## config.mk

```make
export PLATFORM = ihp-sg13g2
export DESIGN_NAME = kbd_keymap_decoder
export DESIGN_NICKNAME = d
export VERILOG_FILES = /design/src/rtl/kbd_pkg.sv /design/src/rtl/kbd_code_match.sv /design/src/rtl/kbd_keymap_decoder.sv
export SDC_FILE = /design/constraint.sdc
export NUM_CORES = 1
export LEC_CHECK = 0
export BUFFER_PORTS_ARGS = -buffer_cell sg13g2_buf_1
export CAP_MARGIN = 20
export CORE_MARGIN = 25
export CORE_UTILIZATION = 35
export DETAILED_ROUTE_END_ITERATION = 7
export GPL_TIMING_DRIVEN = 0
export PLACE_DENSITY = 0.53
export SLEW_MARGIN = 20
export SYNTH_ARGS = -nofsm -noshare
export SYNTH_HDL_FRONTEND = slang
export SYNTH_SLANG_ARGS = --single-unit
```

## constraint.sdc

```tcl
create_clock -name Clock -period 1.7 [get_ports Clock]
set_clock_uncertainty 0.1 [all_clocks]
set_input_delay 0.255 -clock Clock [delete_from_list [all_inputs] [get_ports Clock]]
set_output_delay 0.255 -clock Clock [all_outputs]
set_load 0.02 [all_outputs]
```

## src/rtl/kbd_pkg.sv

```systemverilog
// Shared scan-code constants, FSM state type and default key table for the
// keyboard keymap decoder.
package kbd_pkg;

   localparam logic [7:0] ENTER = 8'd13;
   localparam logic [7:0] KEY_Z = 8'd90;
   localparam logic [7:0] KEY_X = 8'd58;
   localparam logic [7:0] LEFT  = 8'd37;
   localparam logic [7:0] RIGHT = 8'd39;
   localparam logic [7:0] BREAK = 8'hF0;

   localparam int DEF_NUM_KEYS = 5;

   // Key i sits at bits [i*8 +: 8], so ENTER is key 0 and RIGHT is key 4.
   localparam logic [DEF_NUM_KEYS*8-1:0] DEF_KEY_CODES = {RIGHT, LEFT, KEY_X, KEY_Z, ENTER};

   typedef enum logic {
      IDLE,
      BRK
   } kbd_state_t;

endpackage

```

## src/rtl/kbd_code_match.sv

```systemverilog
// Combinational compare of a received code against the key table, yielding a
// per-key hit vector and a break-prefix flag.
module kbd_code_match
   import kbd_pkg::*;
#(
   parameter int                         NUM_KEYS   = DEF_NUM_KEYS,
   parameter int                         CODE_W     = 8,
   parameter logic [NUM_KEYS*CODE_W-1:0] KEY_CODES  = DEF_KEY_CODES,
   parameter logic [CODE_W-1:0]          BREAK_CODE = BREAK
) (
   input  logic [CODE_W-1:0]   rx,
   output logic [NUM_KEYS-1:0] hit,
   output logic                is_break
);

   logic [NUM_KEYS-1:0] raw_hit;

   assign is_break = (rx == BREAK_CODE);

   // Duplicate table entries simply raise several hit bits at once.
   always_comb begin
      // NOTE: every bit gets a value on every path, otherwise synthesis infers a latch.
      raw_hit = '0;
      for (int i = 0; i < NUM_KEYS; i++) begin
         raw_hit[i] = (rx == KEY_CODES[i*CODE_W +: CODE_W]);
      end
   end

   // A table entry equal to the break prefix is never treated as a key.
   assign hit = is_break ? '0 : raw_hit;

endmodule

```

## src/rtl/kbd_keymap_decoder.sv

```systemverilog
// Keyboard scan-code decoder: make/break tracking into held levels, sticky
// press flags with clear-on-consume, unknown-code strobe and auto-repeat.
module kbd_keymap_decoder
   import kbd_pkg::*;
#(
   parameter int                         NUM_KEYS      = DEF_NUM_KEYS,
   parameter int                         CODE_W        = 8,
   parameter logic [NUM_KEYS*CODE_W-1:0] KEY_CODES     = DEF_KEY_CODES,
   parameter logic [CODE_W-1:0]          BREAK_CODE    = BREAK,
   parameter bit                         REPEAT_EN     = 1'b1,
   parameter int                         REPEAT_CYCLES = 2_000_000
) (
   input  logic                Clock,
   input  logic                reset,
   input  logic                rx_valid,
   input  logic [CODE_W-1:0]   rx,
   input  logic                clr,
   output logic [NUM_KEYS-1:0] pressed,
   output logic [NUM_KEYS-1:0] held,
   output logic                unknown
);

   localparam int KEY_W = (NUM_KEYS > 1) ? $clog2(NUM_KEYS) : 1;

   kbd_state_t          state_q, state_d;
   logic [NUM_KEYS-1:0] hit;
   logic                is_break;
   logic [NUM_KEYS-1:0] make_vec;
   logic [NUM_KEYS-1:0] brk_vec;
   logic [NUM_KEYS-1:0] rep_set;
   logic                unknown_d;

   kbd_code_match #(
      .NUM_KEYS   (NUM_KEYS),
      .CODE_W     (CODE_W),
      .KEY_CODES  (KEY_CODES),
      .BREAK_CODE (BREAK_CODE)
   ) u_match (
      .rx       (rx),
      .hit      (hit),
      .is_break (is_break)
   );

   // Next state and per-byte events; nothing moves without rx_valid.
   always_comb begin
      state_d   = state_q;
      make_vec  = '0;
      brk_vec   = '0;
      unknown_d = 1'b0;
      if (rx_valid) begin
         unique case (state_q)
            IDLE: begin
               if (is_break) begin
                  state_d = BRK;
               end else if (hit != '0) begin
                  make_vec = hit;
               end else begin
                  unknown_d = 1'b1;
               end
            end
            BRK: begin
               brk_vec = hit;
               state_d = IDLE;
            end
            default: state_d = IDLE;
         endcase
      end
   end

   // NOTE: sequential state uses non-blocking assignments so every register samples pre-edge values.
   always_ff @(posedge Clock) begin
      if (reset) begin
         state_q <= IDLE;
         pressed <= '0;
         held    <= '0;
         unknown <= 1'b0;
      end else begin
         state_q <= state_d;
         // Sets are OR-ed in after the clear so a same-cycle set wins.
         pressed <= (pressed & ~{NUM_KEYS{clr}}) | make_vec | rep_set;
         held    <= (held | make_vec) & ~brk_vec;
         unknown <= unknown_d;
      end
   end

   generate
      if (REPEAT_EN) begin : g_repeat
         localparam int CNT_W = $clog2(REPEAT_CYCLES);

         logic [CNT_W-1:0] cnt_q;
         logic [KEY_W-1:0] last_key;
         logic [KEY_W-1:0] make_idx;
         logic             fire;

         // Lowest matching index becomes the repeat target on a make.
         always_comb begin
            make_idx = '0;
            for (int i = NUM_KEYS - 1; i >= 0; i--) begin
               if (make_vec[i]) make_idx = KEY_W'(i);
            end
         end

         assign fire = held[last_key] && (cnt_q == CNT_W'(REPEAT_CYCLES - 1));

         always_comb begin
            rep_set = '0;
            if (fire) rep_set[last_key] = 1'b1;
         end

         always_ff @(posedge Clock) begin
            if (reset) begin
               cnt_q    <= '0;
               last_key <= '0;
            end else if (make_vec != '0) begin
               cnt_q    <= '0;
               last_key <= make_idx;
            end else if (!held[last_key] || fire) begin
               cnt_q <= '0;
            end else begin
               cnt_q <= cnt_q + CNT_W'(1);
            end
         end
      end else begin : g_no_repeat
         assign rep_set = '0;
      end
   endgenerate

endmodule

```

==> qor.yml, run 1 <==
outcome: "completed"
timing.final.crit_period_ns: 1.39
crit_fanout: 8
grtUsageTotal_pct: 3.95
p_leak_uw: 0.364
grt_pass1_wl_mm: 9.66
drt_wl_total_mm: 6.05
fin_tns_setup_ns: 0
clockBufferDepth: 2
hold_buffers: 0
core_area_um2: 9860
ant_nets: 0
setup_violations: 0
drt-initial-drc-count: 106
num_vias: 1572
clk_pin_slew_worst_paths_ns: 0.04
critPathKind: "reg -> reg"
crit_chain: "nand2b_2 > nor4_2 > a22oi_1 > buf_2 > nand2_2 > buf_8 > buf_1 > nor2_1"
nNetsFinal: 294
port_buffers: 20
gp_congestion: 0.490
die_w_um: 151
fillers: 633
critPathMaxStageDelay_ns: 0.25
vias_per_cell: 5.54
areaGrowthSynthToFinish_pct: 16.8
cts-root-buf: "buf_4"
numClockSinks: 36
drv_slew: 0
synth.yosys.seq_area_share_pct: 49.6
end_kind: "flip-flop"
h-tree-depth: 3
die-area_um2: 22700
post_cts_resized: 0
tightestPinTransition_ns: 0.406
critPathRequiredTime_ns: 1.71
yosys_most_used_dff: "dfrbpq_1"
die_height_um: 151
num_io_pins: 23
period_share_pct: 81.8
diodes: 0
max_freq_mhz: 719
dr.pass1.iters: 6
synth.distinct_cells: 30
drv_cap: 0
grt_max_degree: 9
place_hpwl_mm: 4.63
max-vdd-ir-drop_mv: 2.34
tapCellCount: 0
wl_per_cell_um: 21.3
clock_latency_ns: 0.23
power_density_nw_per_um2: 386
drive_above_1_share_pct: 5.99
grt_pass1_vias: 1647
antenna_found_initial: 0
syn_area_per_cell_um2: 16.9
cts_made_buffers: 9
rows: 26
critical-path-top-delay-family: "simple AND/OR/NAND/NOR gates"
slew-limit-headroom_pct: 83.8
cp.buffers_inverters: 3
min_path_type: "in -> reg"
rsz0062_at_grt: "false"
cp.arrival_ns: 1.40
syn_inst: 210
finalCoreUtilization_pct: 42.1
ys_ff_latch: 36
initial_utilization_pct: 36.1
hold_viol: 0
grt-ovfl-total: 0
start_kind: "flip-flop"
drc_errors: 0
slowest_stage: "dfrbpq_1"
drv_fanout: 0
cts_tree: "built"
whs_ns: 0.119
synth_area_um2: 3550
ys_warn_count: 1
report_power, final:
group          internal [uW]  switching [uW]
combinational           17.4            33.4
sequential              1140           0.450
clock                    201             206
total                   1360             240
cell usage after synthesis, drive strengths merged (7+ instances only):
library cell | instances | area share, %
nor2b | 7 | 1.8
nand2 | 9 | 1.9
nand2b | 8 | 2.2
xor2 | 9 | 3.7
nor3 | 9 | 2.3
xnor2 | 11 | 4.5
o21ai | 7 | 1.8
dfrbpq | 36 | 50
a21oi | 8 | 2.0
nand4 | 8 | 2.5
mux2 | 7 | 3.6
inv | 9 | 1.4
nor2 | 32 | 6.5
nand3 | 13 | 3.3
cell type report:
cell class                      count  area (um2)  share of cell area (%)
Inverter                            9        49.0                    1.18
Timing Repair Buffer               26         191                    4.59
Sequential cell                    36        1760                    42.5
Multi-Input combinational cell    159        1650                    39.7
Tie cell                           36         261                    6.29
Clock buffer                        9         131                    3.15
Buffer                              5        85.3                    2.05
Clock inverter                      4        21.8                   0.524
repair_timing:
item	CTS	global route
endpoints found under the setup margin	8	12
setup buffers	2	1
pin swaps	1	1
flip-flops by register name, summed over array words and instances (netlist names):
name,count
unknown,1
g_repeat.cnt_q,21
pressed,5
g_repeat.last_key,3
state_q,1
held,5
placed cells by master, fill, tap and decap left out, drive strengths merged, types with 9 or more instances in the layout:
master  netlist  final
buf           4     39
dfrbpq       36     36
inv           9     13
nand2         9      9
nand3        13     13
nor2         32     32
nor3          9      9
tiehi         1     36
xnor2        11     11
xor2          9      9
final timing paths:
path | slack (ns) | from | end | cells after the start
max | 0.31 | state_q | g_repeat.cnt_q[3] | 8
min | 0.12 | rx_valid | held[1] | 3
max reg2reg | 0.31 | state_q | g_repeat.cnt_q[3] | 8
min reg2reg | 0.20 | held[1] | held[1] | 2
tightest hold or removal path, delay by kind of cell:
kind            cells  cell delay (ns)
compound gates      1             0.06
buf+inv             1             0.06
simple gates        1             0.04
kinds of logic after synthesis:
group	synth area share [%]
flip-flops	49.6
other	0.204
XOR/XNOR	8.17
multiplexers	3.57
AND/OR/NAND/NOR	28.6
AO/OA/AOI/OAI	6.02
buffers and inverters	3.78
stage by stage:
| stage | total power [uW] | worst slack (ns) | std cells | area [um2] |
|---|---|---|---|---|
| finish | 1600 | 0.309 | 284 | 4150 |
| global route | 1670 | 0.143 | 284 | 4150 |
| CTS | 1620 | 0.0943 | 283 | 4140 |
| detailed placement | 1210 | -0.217 | 268 | 3980 |
| global placement | 1210 | 0.0693 | 265 | 3950 |
| floorplan | 1190 | 0.462 | 245 | 3810 |
per-layer routing:
layer	vias up	wire, um	track usage, %
Metal3	25	2960	6.79
Metal1	867	-	-
Metal5	-	0	0
Metal2	680	2960	9.29
Metal4	0	138	0
(Power assumes the default switching activity.)
==> inputs of run 2 (changes only) <==
clock period = 1.3 ns   (was 1.7 ns; I/O delays follow)
==> run 2 against run 1 <==
Against the previous run:
- critical path depth shrank 2
- die area is the same
- utilization grew 1.7 points
- first-iteration DRC count shrank 19%
- largest cell class unchanged
- largest power group unchanged
==> qor.yml, run 2 (synthesized netlist as in run 1, its figures left out) <==
outcome: "completed"
design_area_um2: 4320
tapCellCount: 0
drv_cap: 0
wl_metal2_mm: 3.21
post-route-worst-setup-slack_ns: 0.0456
hold_buffers: 0
cp.arrival_ns: 1.25
numClockSinks: 36
tightestPinTransition_ns: 0.408
final_common_cell: "tiehi"
diodes: 0
slew-limit-headroom_pct: 83.7
top_register: "g_repeat.cnt_q"
power_uw: 2100
initial_utilization_pct: 36.1
timing.final.crit_period_ns: 1.25
nNetsFinal: 308
h-tree-depth: 3
cts-root-buf: "buf_4"
fin_tns_setup_ns: 0
end_kind: "flip-flop"
grt_pass1_vias: 1652
grt_pass1_wl_mm: 9.73
max-vdd-ir-drop_mv: 4.26
critPathKind: "in -> reg"
clock_latency_ns: 0.23
port_buffers: 20
drv_slew: 0
drv_fanout: 0
finalCoreUtilization_pct: 43.8
rows: 26
setup_violations: 0
largest_register_ffs: 21
wl_metal3_mm: 3.00
grt_max_degree: 9
drive_above_1_share_pct: 11.4
areaGrowthSynthToFinish_pct: 21.5
clk_pin_slew_worst_paths_ns: 0.05
dr.pass1.iters: 4
die-area_um2: 22700
ant_nets: 0
critPathRequiredTime_ns: 1.30
drt-initial-drc-count: 86
core_area_um2: 9860
drc_errors: 0
largestRegisters: "g_repeat.cnt_q x21, held x5, pressed x5"
grtUsageTotal_pct: 3.98
antenna_found_initial: 0
num_io_pins: 23
drt_wl_total_mm: 6.30
period_share_pct: 96.5
crit_fanout: 5
min_path_type: "in -> reg"
place_hpwl_mm: 4.63
wl_per_cell_um: 21.1
num_vias: 1607
pre_cts_ws_ns: -0.557
gp_congestion: 0.490
hold_viol: 0
die_height_um: 151
die_w_um: 151
grt-ovfl-total: 0
mostFrequentLayoutCells: "tiehi (36), buf_1 (34), nor2_1 (32)"
cts_made_buffers: 9
dpl_cell_area_um2: 3980
p_leak_uw: 0.353
power_density_nw_per_um2: 486
cts_tree: "built"
route.metal4.wl_um: 89
max_freq_mhz: 797
vias_per_cell: 5.39
start_kind: "primary input"
clockBufferDepth: 2
run 2: cell types whose count changed in the layout (fill, tap and decap cells not counted), sizes merged:
| cell | before | now |
|---|---|---|
| buf | 39 | 53 |
run 2: per-stage QoR:
stage | instances | hold WS, ns
after global routing | 298 | 0.0351
after detailed placement | 268 | 0.193
after floorplan | 245 | 0.191
after global placement | 265 | 0.192
after CTS | 287 | 0.0500
final | 298 | 0.0602
run 2: path summary, 6_finish.rpt:
check / slack, ns / startpoint / endpoint / cells after the start
worst min-delay path: 0.06 / rx_valid / held[1] / 3
worst min register to register: 0.19 / g_repeat.cnt_q[0] / g_repeat.cnt_q[0] / 1
worst max register to register: 0.09 / state_q / g_repeat.cnt_q[17] / 8
worst max-delay path: 0.05 / rx[5] / state_q / 6
run 2: power breakdown:
group          internal [uW]  switching (uW)
Clock                    263             271
Sequential              1500           0.566
Combinational           23.5            44.3
Total                   1780             316
run 2: cell type report:
type                    count  area [um2]
fillers                   634        5540
flip-flops and latches     36        1770
multi-input cells         159        1680
repair buffers             40         318
tie cells                  36         261
clock buffers               9         131
plain buffers               5        90.7
inverters                   9        49.0
clock inverters             4        21.8
run 2: what timing repair did:
action	4_1_cts	5_1_grt
setup endpoints to repair	25	26
endpoints found under the hold margin	0	0
gates resized for setup	5	13
setup buffers	6	11
pin swaps	5	12
run 2: layer usage:
layer / share of wire (%) / vias up / track usage [%]
Metal1: - / 894 / -
Metal2: 51 / 703 / 9.37
Metal3: 48 / 10 / 6.83
Metal4: 1.4 / 0 / 0
Metal5: 0 / - / 0
run 2: worst max-delay path, cell delays in order:
cell	delay [ns]
buf_1	0.11
nor2b_1	0.19
nor2b_1	0.29
nand4_1	0.21
o21ai_1	0.12
nor2b_1	0.13
